**src/rtl/mux8_arb_pkg.sv**
```systemverilog
// Shared constants and state encoding for the 8-way round-robin mux arbiter.
// Latency: n/a (declarations only).
// Backpressure: n/a.
package mux8_arb_pkg;

    localparam int NUM_REQ           = 8;
    localparam int SEL_W             = 3;
    localparam int DEFAULT_MAX_BURST = 4;

    typedef enum logic {
        IDLE  = 1'b0,
        GRANT = 1'b1
    } arb_state_t;

endpackage

```
**src/rtl/rr_pick8.sv**
```systemverilog
// Round-robin winner search over 8 requests, starting just after the last granted index.
// Latency: purely combinational.
// Backpressure: none; found=0 when no request is asserted.
module rr_pick8
    import mux8_arb_pkg::*;
(
    input  logic [NUM_REQ-1:0] req,
    input  logic [SEL_W-1:0]   last,
    output logic [SEL_W-1:0]   winner,
    output logic               found
);

    logic [SEL_W-1:0]   start;
    logic [NUM_REQ-1:0] rot;
    logic [SEL_W-1:0]   idx;

    assign start = last + 3'd1;

    // rot[0] is the highest-priority candidate (last+1); the 3-bit sum wraps mod 8.
    always_comb begin
        rot = '0;
        for (int i = 0; i < NUM_REQ; i++) begin
            rot[i] = req[start + 3'(i)];
        end
    end

    always_comb begin
        idx   = '0;
        found = 1'b0;
        for (int i = NUM_REQ - 1; i >= 0; i--) begin
            if (rot[i]) begin
                idx   = 3'(i);
                found = 1'b1;
            end
        end
    end

    assign winner = idx + start;

endmodule

```
**src/rtl/mux8_rr_arbiter.sv**
```systemverilog
// Round-robin arbiter driving mux_8x1 select lines and a one-hot grant, bounded bursts.
// Latency: request sampled at edge N is granted after edge N+1; handover has no idle cycle.
// Backpressure: en=0 or no requests releases the grant at the next edge; sel holds in idle.
module mux8_rr_arbiter
    import mux8_arb_pkg::*;
#(
    parameter int MAX_BURST = DEFAULT_MAX_BURST,
    parameter int CNT_W     = 4
) (
    input  logic               clk,
    input  logic               rst,
    input  logic               en,
    input  logic [NUM_REQ-1:0] req,
    output logic [NUM_REQ-1:0] grant,
    output logic               sel0,
    output logic               sel1,
    output logic               sel2,
    output logic               busy
);

    arb_state_t         state_q, state_nxt;
    logic [SEL_W-1:0]   last_q, last_nxt;
    logic [SEL_W-1:0]   sel_q, sel_nxt;
    logic [CNT_W-1:0]   cnt_q, cnt_nxt;
    logic [NUM_REQ-1:0] grant_q, grant_nxt;
    logic               busy_q, busy_nxt;

    logic [SEL_W-1:0]   winner;
    logic               found;
    logic [NUM_REQ-1:0] onehot;
    logic               hold;

    // While granted, last_q is the current holder, so one picker serves both idle and handover.
    rr_pick8 u_pick (
        .req    (req),
        .last   (last_q),
        .winner (winner),
        .found  (found)
    );

    always_comb begin
        onehot         = '0;
        onehot[winner] = 1'b1;
    end

    assign hold = en && req[last_q] && (cnt_q < CNT_W'(MAX_BURST));

    always_ff @(posedge clk) begin
        if (rst) begin
            state_q <= IDLE;
            last_q  <= 3'd7;
            sel_q   <= '0;
            cnt_q   <= '0;
            grant_q <= '0;
            busy_q  <= 1'b0;
        end else begin
            state_q <= state_nxt;
            last_q  <= last_nxt;
            sel_q   <= sel_nxt;
            cnt_q   <= cnt_nxt;
            grant_q <= grant_nxt;
            busy_q  <= busy_nxt;
        end
    end

    always_comb begin
        state_nxt = state_q;
        case (state_q)
            IDLE:    if (en && found) state_nxt = GRANT;
            GRANT:   if (!hold && !(en && found)) state_nxt = IDLE;
            default: state_nxt = IDLE;
        endcase
    end

    always_comb begin
        last_nxt  = last_q;
        sel_nxt   = sel_q;
        cnt_nxt   = cnt_q;
        grant_nxt = grant_q;
        busy_nxt  = busy_q;
        case (state_q)
            IDLE: begin
                if (en && found) begin
                    last_nxt  = winner;
                    sel_nxt   = winner;
                    cnt_nxt   = CNT_W'(1);
                    grant_nxt = onehot;
                    busy_nxt  = 1'b1;
                end else begin
                    grant_nxt = '0;
                    busy_nxt  = 1'b0;
                end
            end
            GRANT: begin
                if (hold) begin
                    cnt_nxt = cnt_q + CNT_W'(1);
                end else if (en && found) begin
                    // Burst boundary: may re-pick the same holder if it is the only requester.
                    last_nxt  = winner;
                    sel_nxt   = winner;
                    cnt_nxt   = CNT_W'(1);
                    grant_nxt = onehot;
                    busy_nxt  = 1'b1;
                end else begin
                    cnt_nxt   = '0;
                    grant_nxt = '0;
                    busy_nxt  = 1'b0;
                end
            end
            default: begin
                grant_nxt = '0;
                busy_nxt  = 1'b0;
            end
        endcase
    end

    assign grant = grant_q;
    assign sel0  = sel_q[0];
    assign sel1  = sel_q[1];
    assign sel2  = sel_q[2];
    assign busy  = busy_q;

endmodule

```
**config.mk**
```make
export PLATFORM = ihp-sg13g2
export DESIGN_NAME = mux8_rr_arbiter
export DESIGN_NICKNAME = d
export VERILOG_FILES = /design/src/rtl/mux8_arb_pkg.sv /design/src/rtl/rr_pick8.sv /design/src/rtl/mux8_rr_arbiter.sv
export SDC_FILE = /design/constraint.sdc
export NUM_CORES = 1
export LEC_CHECK = 0
export ABC_AREA = 1
export BUFFER_PORTS_ARGS = -buffer_cell sg13g2_buf_2
export CAP_MARGIN = 20
export CORE_UTILIZATION = 53
export DETAILED_ROUTE_END_ITERATION = 12
export PLACE_DENSITY = 0.76
export SYNTH_ARGS = -nofsm -noshare
export SYNTH_HDL_FRONTEND = slang
export SYNTH_HIERARCHICAL = 1
export SYNTH_SLANG_ARGS = --single-unit
```
**constraint.sdc**
```tcl
create_clock -name clk -period 2 [get_ports clk]
set_clock_uncertainty 0.05 [all_clocks]
set_input_delay 0.4 -clock clk [delete_from_list [all_inputs] [get_ports clk]]
set_output_delay 0.4 -clock clk [all_outputs]
set_load 0.01 [all_outputs]
```
==> results of run 1 <==
-- area by class of cell --
| cell class | count | share of cell area (%) |
|---|---|---|
| multi-input cells | 179 | 49.0 |
| flip-flops and latches | 19 | 27.8 |
| repair buffers | 41 | 12.0 |
| inverters | 27 | 4.75 |
| tie cells | 19 | 4.11 |
| clock buffers | 5 | 2.16 |
| clock inverters | 1 | 0.162 |
-- worst max path at each step --
stage          endpoint  startpoint  slack (ns)
6_report       grant[4]   last_q[0]        0.02
5_1_grt        grant[4]   last_q[0]       -0.13
4_1_cts        grant[5]   last_q[0]        0.02
3_5_place_dp   grant[5]      req[4]       -0.03
3_3_place_gp   sel_q[2]      req[7]       0.008
2_1_floorplan  grant[5]   last_q[0]        0.06
-- layout by cell type (no fill, tap or decap) --
master and n:
nand3_1 38, nor2b_1 2, dfrbpq_2 2, nor2_2 2, buf_2 27, nand2_2 19
buf_4 6, and2_2 1, inv_2 4, inv_1 23, a21oi_2 5, xor2_1 2
a21o_1 2, nand2b_1 4, dfrbpq_1 17, and2_1 2, a21oi_1 12, buf_1 10
tiehi 19, mux2_2 1, nor2_1 5, nand2_1 62, o21ai_1 11, buf_8 3
nor2b_2 7, inv_4 1, xnor2_1 4
-- timing repair --
action / 4_1_cts / 5_1_grt
resized for setup: 0 / 22
setup buffers: 0 / 6
endpoints found under the setup margin: 0 / 15
-- kinds of logic after synthesis --
logic type | Yosys count | share of synthesized area, %
AO/OA/AOI/OAI | 30 | 10.3
XOR/XNOR | 6 | 3.08
buffers and inverters | 33 | 10.7
flip-flops | 19 | 32.9
multiplexers | 1 | 0.706
other | 1 | 0.257
AND/OR/NAND/NOR | 142 | 42.1
-- state kept, by name, indices dropped and copies added (netlist names) --
name,flops
cnt_q,3
busy,1
last_q,3
grant,8
sel_q,3
state_q,1
-- per-layer routing --
layer / vias up / global-route usage, % / wire length (um)
Metal3: 13 / 10.3 / 2340
Metal4: 0 / 0 / 35
Metal1: 856 / - / -
Metal2: 653 / 13.2 / 2760
Metal5: - / 0 / 0
-- worst register-to-register path: stages, from the launching register on --
cell      delay, ns
dfrbpq_2       0.22
buf_8          0.10
buf_8          0.07
o21ai_1        0.15
nand2_1        0.11
nand2_2        0.04
nand2_1        0.07
and2_2         0.10
nand2_2        0.03
nand2_2        0.04
nand2_2        0.05
nand3_1        0.08
nand2_2        0.05
nand3_1        0.12
nand2_1        0.08
nand2_2        0.06
nand2_2        0.08
nor2b_2        0.14
nand2_1        0.10
a21oi_2        0.09
-- stage by stage --
stage	cell area [um2]	setup WS, ns	std cells	hold WS [ns]
floorplan	2960	0.0594	250	0.256
global placement	3160	0.00804	279	0.240
detailed placement	3160	-0.0251	279	0.243
CTS	3240	0.0174	285	0.253
global route	3360	-0.130	291	0.286
finish	3360	0.0238	291	0.253
==> flow_summary.json, run 1 <==
{
  "area_leader_netlist": "dfrbpq_1",
  "status": "finished, final reports clean",
  "report.final.hold_viol_count": 0,
  "setup_tns_ns": 0,
  "synth-seq-cells": 19,
  "ys_top_cells_by_area": "dfrbpq_1 (33%), nand2_1 (18%), nand3_1 (12%)",
  "worstHoldEndpoint": "sel_q[2]",
  "worst_setup_hold_path_clk_slew_ns": 0.04,
  "synth_commonest_cells": "nand2_1 (69), nand3_1 (38), inv_1 (24)",
  "netlist-cell-type-count": 27,
  "tritoncts.num_buffers": 5,
  "timing.critical_path.required_ns": 2.01,
  "seq_area_um2": 934,
  "final.period_utilization_pct": 98.8,
  "critPathMaxStageDelay_ns": 0.22,
  "critical_path.n_buffers_inverters": 2,
  "route.detailed.vias_per_inst": 5.23,
  "grt_max_degree": 9,
  "ant_nets": 0,
  "yosysTopAreaCellShare_pct": 32.9,
  "fill_count": 270,
  "cts_tree": "done",
  "critPathKind": "flop to flop",
  "tightest_pin_transition_ns": 0.233,
  "hold_path_startpoint": "sel_q[2]",
  "synth_sequential_area_ratio_pct": 32.9,
  "critical-path-top-cell-by-count": "nand2_2",
  "wire_per_inst_um": 17.6,
  "htreeDepth": 2,
  "number_of_antenna_violations_at_the_first_check_in_global_routing": 0,
  "fanout_violations": 0,
  "r2r.worst_path.cells": 19,
  "max_cap_violations": 0,
  "global_route.usage.total_pct": 5.79,
  "reg2reg_setup_slack_ns": 0.02,
  "data_arrival_at_the_endpoint_of_the_critical_path_ns": 1.98,
  "max_slew_margin_pct": 90.7,
  "area_growth_pct": 18.9,
  "critical_path.cell_chain": "buf_8 -> buf_8 -> o21ai_1 -> nand2_1 -> nand2_2 -> nand2_1 -> and2_2 -> nand2_2 -> nand2_2 -> nand2_2 -> nand3_1 -> nand2_2 -> nand3_1 -> nand2_1 -> nand2_2 -> nand2_2 -> nor2b_2 -> nand2_1 -> a21oi_2",
  "netlist_area_um2": 2830,
  "multi_input_comb_area_um2": 1650,
  "timing.critical_path.fanout_max": 7,
  "worst_reg2reg_startpoint": "last_q[0]",
  "dieHeight_um": 108,
  "initial_core_util_pct": 57.3,
  "ratio_of_cells_with_drive_above_1_in_the_final_layout_pct": 26.8,
  "place.port_buffers": 22,
  "critical-path-top-delay-family": "simple AND/OR/NAND/NOR gates",
  "clkLatencyLatePin_ns": 0.18,
  "period_needed_ns": 1.98,
  "detail_route.iter0.violations": 38,
  "rr_endpoint": "grant[4]",
  "postSynthAreaPerCell_um2": 12.2,
  "antenna_cells_inserted": 0,
  "die_area_um2": 11700,
  "synthCells": 232,
  "dr_total_vias": 1522,
  "final_core_utilization_pct": 68.1,
  "ctsRootBufferMaster": "buf_4",
  "cts_hold_buffers": 0,
  "depth_of_the_critical_timing_path_with_buffers_and_inverters_included": 19,
  "dp_hpwl_um": 4030,
  "rsz0062_at_grt": "yes",
  "row_count": 18,
  "core_region_area_um2": 4930,
  "critical_path.endpoint_type": "flop",
  "max_freq_mhz": 506,
  "grt_first_pass_wirelength_um": 7920,
  "die_width_um": 108,
  "ios": 23,
  "cpMaxStageDelayCell": "dfrbpq_2",
  "drt_pre_antenna_iters": 4,
  "cts_max_path_buffers": 2,
  "number_of_sinks_driven_by_the_clock_tree": 19,
  "synth.most_common_cell": "nand2_1",
  "startpoint_type": "flop",
  "route.final.wire_length_um": 5140,
  "synth_warnings": 4,
  "min_path_type": "flop to flop",
  "ys_dominant_reg_cell": "dfrbpq_1",
  "gp_congestion": 0.471,
  "via_count_of_the_first_global_routing_pass": 1476,
  "timing.final.max_slew_violations": 0,
  "grt_overflow": 0,
  "cell_depth_of_the_worst_hold_path": 2,
  "tapCellCount": 0,
  "final_nets": 303,
  "detail_route.drc_violations": 0,
  "timing.final.setup_violations": 0
}
Power of run 1 is not shown: default switching activity piles up to over one toggle a cycle in this logic, so the estimate is an artifact.
==> run 2, diff against run 1 <==
--- a/config.mk
+++ b/config.mk
@@ -8,9 +8,12 @@
 export ABC_AREA = 1
 export BUFFER_PORTS_ARGS = -buffer_cell sg13g2_buf_2
 export CAP_MARGIN = 20
-export CORE_UTILIZATION = 53
+export CELL_PAD_IN_SITES_DETAIL_PLACEMENT = 2
+export CELL_PAD_IN_SITES_GLOBAL_PLACEMENT = 2
+export CORE_MARGIN = 24
+export CORE_UTILIZATION = 32
 export DETAILED_ROUTE_END_ITERATION = 12
-export PLACE_DENSITY = 0.76
+export PLACE_DENSITY = 0.75
 export SYNTH_ARGS = -nofsm -noshare
 export SYNTH_HDL_FRONTEND = slang
 export SYNTH_HIERARCHICAL = 1
==> run 2 against run 1 <==
  * Flip-flop and latch count stayed put
  * Global-route usage is 1.1 points lower
  * Critical endpoint is now grant[3]
  * Critical path depth is 1 lower
  * Worst hold slack better by 0.0018 ns
==> flow_summary.json, run 2 (synthesis results as in run 1) <==
{
  "timing.final.setup_violations": 0,
  "rsz0062_at_grt": "yes",
  "min_path_type": "flop to flop",
  "tapCellCount": 0,
  "core_region_area_um2": 8490,
  "dp_hpwl_um": 5650,
  "setup_tns_ns": 0,
  "startpoint_type": "flop",
  "grt_use_metal4_pct": 0,
  "place.port_buffers": 22,
  "fanout_violations": 0,
  "final_cell_area_um2": 3540,
  "timing.critical_path.required_ns": 2.01,
  "metal4RoutedLength_um": 21,
  "number_of_antenna_violations_at_the_first_check_in_global_routing": 0,
  "ctsRootBufferMaster": "buf_4",
  "die_area_um2": 20200,
  "max_freq_mhz": 517,
  "grt_busiest_layer": "Metal2",
  "htreeDepth": 2,
  "route.detailed.vias_per_inst": 5.21,
  "worst_setup_hold_path_clk_slew_ns": 0.04,
  "detail_route.iter0.violations": 73,
  "max_cap_violations": 0,
  "placed_cell_area_um2": 3230,
  "final_nets": 317,
  "max_slew_margin_pct": 89.5,
  "row_count": 24,
  "grt_overflow": 0,
  "timing.critical_path.fanout_max": 8,
  "final.period_utilization_pct": 96.7,
  "clkLatencyLatePin_ns": 0.19,
  "cts_tree": "done",
  "wl_metal3_um": 2850,
  "globalRoutemetal2Util_pct": 12.3,
  "via_count_of_the_first_global_routing_pass": 1767,
  "gp_congestion": 0.476,
  "largest_register_ff_count": 8,
  "tritoncts.num_buffers": 5,
  "detail_route.drc_violations": 0,
  "tightest_pin_transition_ns": 0.264,
  "wire_per_inst_um": 22.6,
  "final_core_utilization_pct": 41.7,
  "period_needed_ns": 1.93,
  "status": "finished, final reports clean",
  "cts_max_path_buffers": 2,
  "dieHeight_um": 142,
  "data_arrival_at_the_endpoint_of_the_critical_path_ns": 1.94,
  "grt_max_degree": 9,
  "route.final.wire_length_um": 6900,
  "timing.final.max_slew_violations": 0,
  "grt_first_pass_wirelength_um": 10800,
  "die_width_um": 142,
  "initial_core_util_pct": 33.3,
  "critical_path.endpoint_type": "flop",
  "ratio_of_cells_with_drive_above_1_in_the_final_layout_pct": 32.5,
  "area_growth_pct": 25.3,
  "wl_metal2_um": 4030,
  "drt_pre_antenna_iters": 4,
  "report.final.hold_viol_count": 0,
  "timing.hold.ws_ns": 0.255,
  "critPathKind": "flop to flop",
  "global_route.usage.total_pct": 4.73,
  "layout.cells.most_common_list": "nand2_1 (45), nand3_1 (38), nand2_2 (36)",
  "grt_util_metal3_pct": 7.23,
  "ant_nets": 0,
  "ios": 23,
  "dr_total_vias": 1589,
  "cts_hold_buffers": 0,
  "antenna_cells_inserted": 0,
  "number_of_sinks_driven_by_the_clock_tree": 19,
  "final_common_cell": "nand2_1"
}
[run 2: changes by cell type in the layout (fill, tap and decap cells not counted), sizes merged]
| cell | delta |
|---|---|
| buf | +14 |
[run 2: what timing repair did]
action	in CTS	in global routing
pin swaps	0	19
setup endpoints to repair	10	17
resized for setup	6	43
setup buffers	1	8
[run 2: worst paths after layout]
check | start | end | cells after the start | slack (ns)
max | last_q[0] | grant[3] | 18 | 0.07
min | sel_q[0] | sel_q[0] | 2 | 0.25
max reg2reg | last_q[0] | grant[3] | 18 | 0.07
min reg2reg | sel_q[0] | sel_q[0] | 2 | 0.25
[run 2: final cells by class]
| type | count | area, um2 |
|---|---|---|
| clock buffers | 5 | 72.6 |
| clock inverters | 1 | 5.44 |
| fillers | 635 | 4950 |
| inverters | 27 | 174 |
| multi-input cells | 179 | 1720 |
| flip-flops and latches | 19 | 936 |
| tie cells | 19 | 138 |
| repair buffers | 55 | 497 |
[run 2: per-layer routing]
layer | share of wire [%] | up-vias
Metal1 | - | 881
Metal2 | 58 | 703
Metal3 | 41 | 5
Metal4 | 0.30 | 0
Metal5 | 0 | -
[run 2: stage by stage]
stage | std cells | setup WS (ns)
6_report | 305 | 0.0666
5_1_grt | 305 | -0.114
4_1_cts | 298 | 0.00361
3_5_place_dp | 291 | -0.118
3_3_place_gp | 291 | -0.0334
2_1_floorplan | 250 | 0.0594
[run 2: worst max-delay path, cell delays in order, from the launching register on]
cell and delay [ns]:
dfrbpq_2 0.21, buf_1 0.08, xnor2_1 0.10, buf_8 0.12, inv_8 0.03, nand2_2 0.03
nand2_2 0.07, nand2_2 0.05, nand3_1 0.09, nand2_1 0.05, nand2_1 0.06, nand2_2 0.04
nand2_2 0.05, a21oi_2 0.10, buf_1 0.10, xnor2_1 0.17, nor2b_2 0.20, nand3_1 0.11
a21oi_1 0.08
Power of run 2 is left out for the same reason.
==> run 3, diff against run 2 <==
--- a/config.mk
+++ b/config.mk
@@ -11,9 +11,9 @@
 export CELL_PAD_IN_SITES_DETAIL_PLACEMENT = 2
 export CELL_PAD_IN_SITES_GLOBAL_PLACEMENT = 2
 export CORE_MARGIN = 24
-export CORE_UTILIZATION = 32
+export CORE_UTILIZATION = 25
 export DETAILED_ROUTE_END_ITERATION = 12
-export PLACE_DENSITY = 0.75
+export PLACE_DENSITY = 0.61
 export SYNTH_ARGS = -nofsm -noshare
 export SYNTH_HDL_FRONTEND = slang
 export SYNTH_HIERARCHICAL = 1
==> run 3 against run 2 <==
  * Register-to-register slack got worse by 0.03 ns
  * Critical path depth shrank 2
  * Utilization down 8.6 points
  * Final cell count increased by 3.3%
  * Via count up 1.7%
  * Routed wire length up 0.42%
  * Non-clock buffer count up 10
  * Setup slack worse by 0.025 ns
  * Flip-flop and latch count stayed put
  * Cell area rose by 1.3%
  * Worst hold slack better by 0.0058 ns
  * First-iteration DRC count shrank 2.7%
==> flow_summary.json, run 3 (synthesis results as in run 1) <==
{
  "status": "finished, final reports clean",
  "timing.critical_path.fanout_max": 7,
  "final_common_cell": "nand2_1",
  "layout.cells.most_common_list": "nand2_1 (56), nand3_1 (38), buf_1 (36)",
  "tritoncts.num_buffers": 5,
  "core_region_area_um2": 10800,
  "tightest_pin_transition_ns": 0.239,
  "report.final.hold_viol_count": 0,
  "period_needed_ns": 1.96,
  "worst_setup_hold_path_clk_slew_ns": 0.04,
  "die_width_um": 154,
  "critPathKind": "flop to flop",
  "fanout_violations": 0,
  "final.period_utilization_pct": 97.9,
  "htreeDepth": 2,
  "critical_path.n_buffers_inverters": 3,
  "critical_path.cell_chain": "xnor2_1 -> buf_8 -> buf_2 -> o21ai_1 -> nand2_1 -> nand2_2 -> nor2b_2 -> buf_1 -> nand3_1 -> nand2_1 -> xnor2_1 -> nand3_1 -> nand2_2 -> nor2b_2 -> nand3_1 -> a21oi_1",
  "number_of_sinks_driven_by_the_clock_tree": 19,
  "cpMaxStageDelayCell": "dfrbpq_2",
  "critical-path-top-cell-by-count": "nand3_1",
  "ctsRootBufferMaster": "buf_4",
  "placed_cell_area_um2": 3270,
  "data_arrival_at_the_endpoint_of_the_critical_path_ns": 1.97,
  "die_area_um2": 23800,
  "wire_per_inst_um": 22.0,
  "final_cell_area_um2": 3590,
  "detail_route.iter0.violations": 71,
  "min_path_type": "flop to flop",
  "area_growth_pct": 26.9,
  "ant_nets": 0,
  "route.final.wire_length_um": 6930,
  "grt_max_degree": 9,
  "dieHeight_um": 154,
  "ios": 23,
  "number_of_antenna_violations_at_the_first_check_in_global_routing": 0,
  "via_count_of_the_first_global_routing_pass": 1790,
  "gp_congestion": 0.461,
  "largest_register_ff_count": 8,
  "critPathMaxStageDelay_ns": 0.26,
  "timing.final.max_slew_violations": 0,
  "final_nets": 327,
  "max_slew_margin_pct": 90.5,
  "grt_first_pass_wirelength_um": 10900,
  "wl_metal3_um": 3030,
  "cts_max_path_buffers": 2,
  "timing.critical_path.required_ns": 2.01,
  "detail_route.drc_violations": 0,
  "clkLatencyLatePin_ns": 0.19,
  "initial_core_util_pct": 26.1,
  "rsz0062_at_grt": "yes",
  "max_cap_violations": 0,
  "final_core_utilization_pct": 33.1,
  "row_count": 27,
  "critical_path.endpoint_type": "flop",
  "place.port_buffers": 22,
  "grt_overflow": 0,
  "global_route.usage.total_pct": 3.97,
  "route.detailed.vias_per_inst": 5.13,
  "max_freq_mhz": 511,
  "drt_pre_antenna_iters": 4,
  "metal4RoutedLength_um": 11,
  "timing.final.setup_violations": 0,
  "ratio_of_cells_with_drive_above_1_in_the_final_layout_pct": 28.3,
  "dp_hpwl_um": 5570,
  "timing.hold.ws_ns": 0.261,
  "antenna_cells_inserted": 0,
  "critical-path-top-delay-family": "simple AND/OR/NAND/NOR gates",
  "tapCellCount": 0,
  "cts_tree": "done",
  "startpoint_type": "flop",
  "wl_metal2_um": 3890,
  "dr_total_vias": 1616
}
-- run 3: cell count changes in the layout (fill, tap and decap cells not counted), moves of 2 or more --
cell / before / now
buf_1: 25 / 36
nand2_1: 45 / 56
nand2_2: 36 / 25
buf_2: 27 / 24
buf_4: 5 / 7
-- run 3: cell type report --
type,instances,area [um2]
clock buffer,5,72.6
clock inverter,1,5.44
sequential,19,934
multi-input combinational,179,1690
fill,830,7240
tie,19,138
timing repair buffer,65,579
inverter,27,169
-- run 3: routing by layer --
metal / global-route usage (%) / part of all wire [%] / up-vias
Metal1: - / - / 901
Metal2: 9.91 / 56 / 709
Metal3: 6.37 / 44 / 6
Metal4: 0 / 0.16 / 0
Metal5: 0 / 0 / -
-- run 3: metrics by stage --
step / TNS, ns / worst slack (ns) / std cells
final: 0 / 0.0415 / 315
after global routing: -1.23 / -0.132 / 315
after CTS: 0 / 0.0283 / 306
after detailed placement: -1.10 / -0.133 / 300
after global placement: -0.349 / -0.0736 / 300
after floorplan: 0 / 0.0594 / 250
-- run 3: path summary, 6_finish.rpt --
path / end / from / slack, ns / cells past startpoint
min reg2reg: busy / busy / 0.26 / 2
min: busy / busy / 0.26 / 2
max: grant[5] / last_q[0] / 0.04 / 16
max reg2reg: grant[5] / last_q[0] / 0.04 / 16
-- run 3: timing repair --
action,in CTS,in global routing
pin swaps,2,22
hold buffers,0,0
setup buffers,0,9
setup endpoints to repair,11,17
resized for setup,6,35
-- run 3: worst reg2reg max path, stage delays in order, from the launching register on --
cell and delay, ns:
dfrbpq_2 0.26, xnor2_1 0.15, buf_8 0.12, buf_2 0.08, o21ai_1 0.07, nand2_1 0.06
nand2_2 0.07, nor2b_2 0.08, buf_1 0.09, nand3_1 0.11, nand2_1 0.07, xnor2_1 0.10
nand3_1 0.12, nand2_2 0.10, nor2b_2 0.13, nand3_1 0.09, a21oi_1 0.08
Power of run 3 is left out for the same reason.
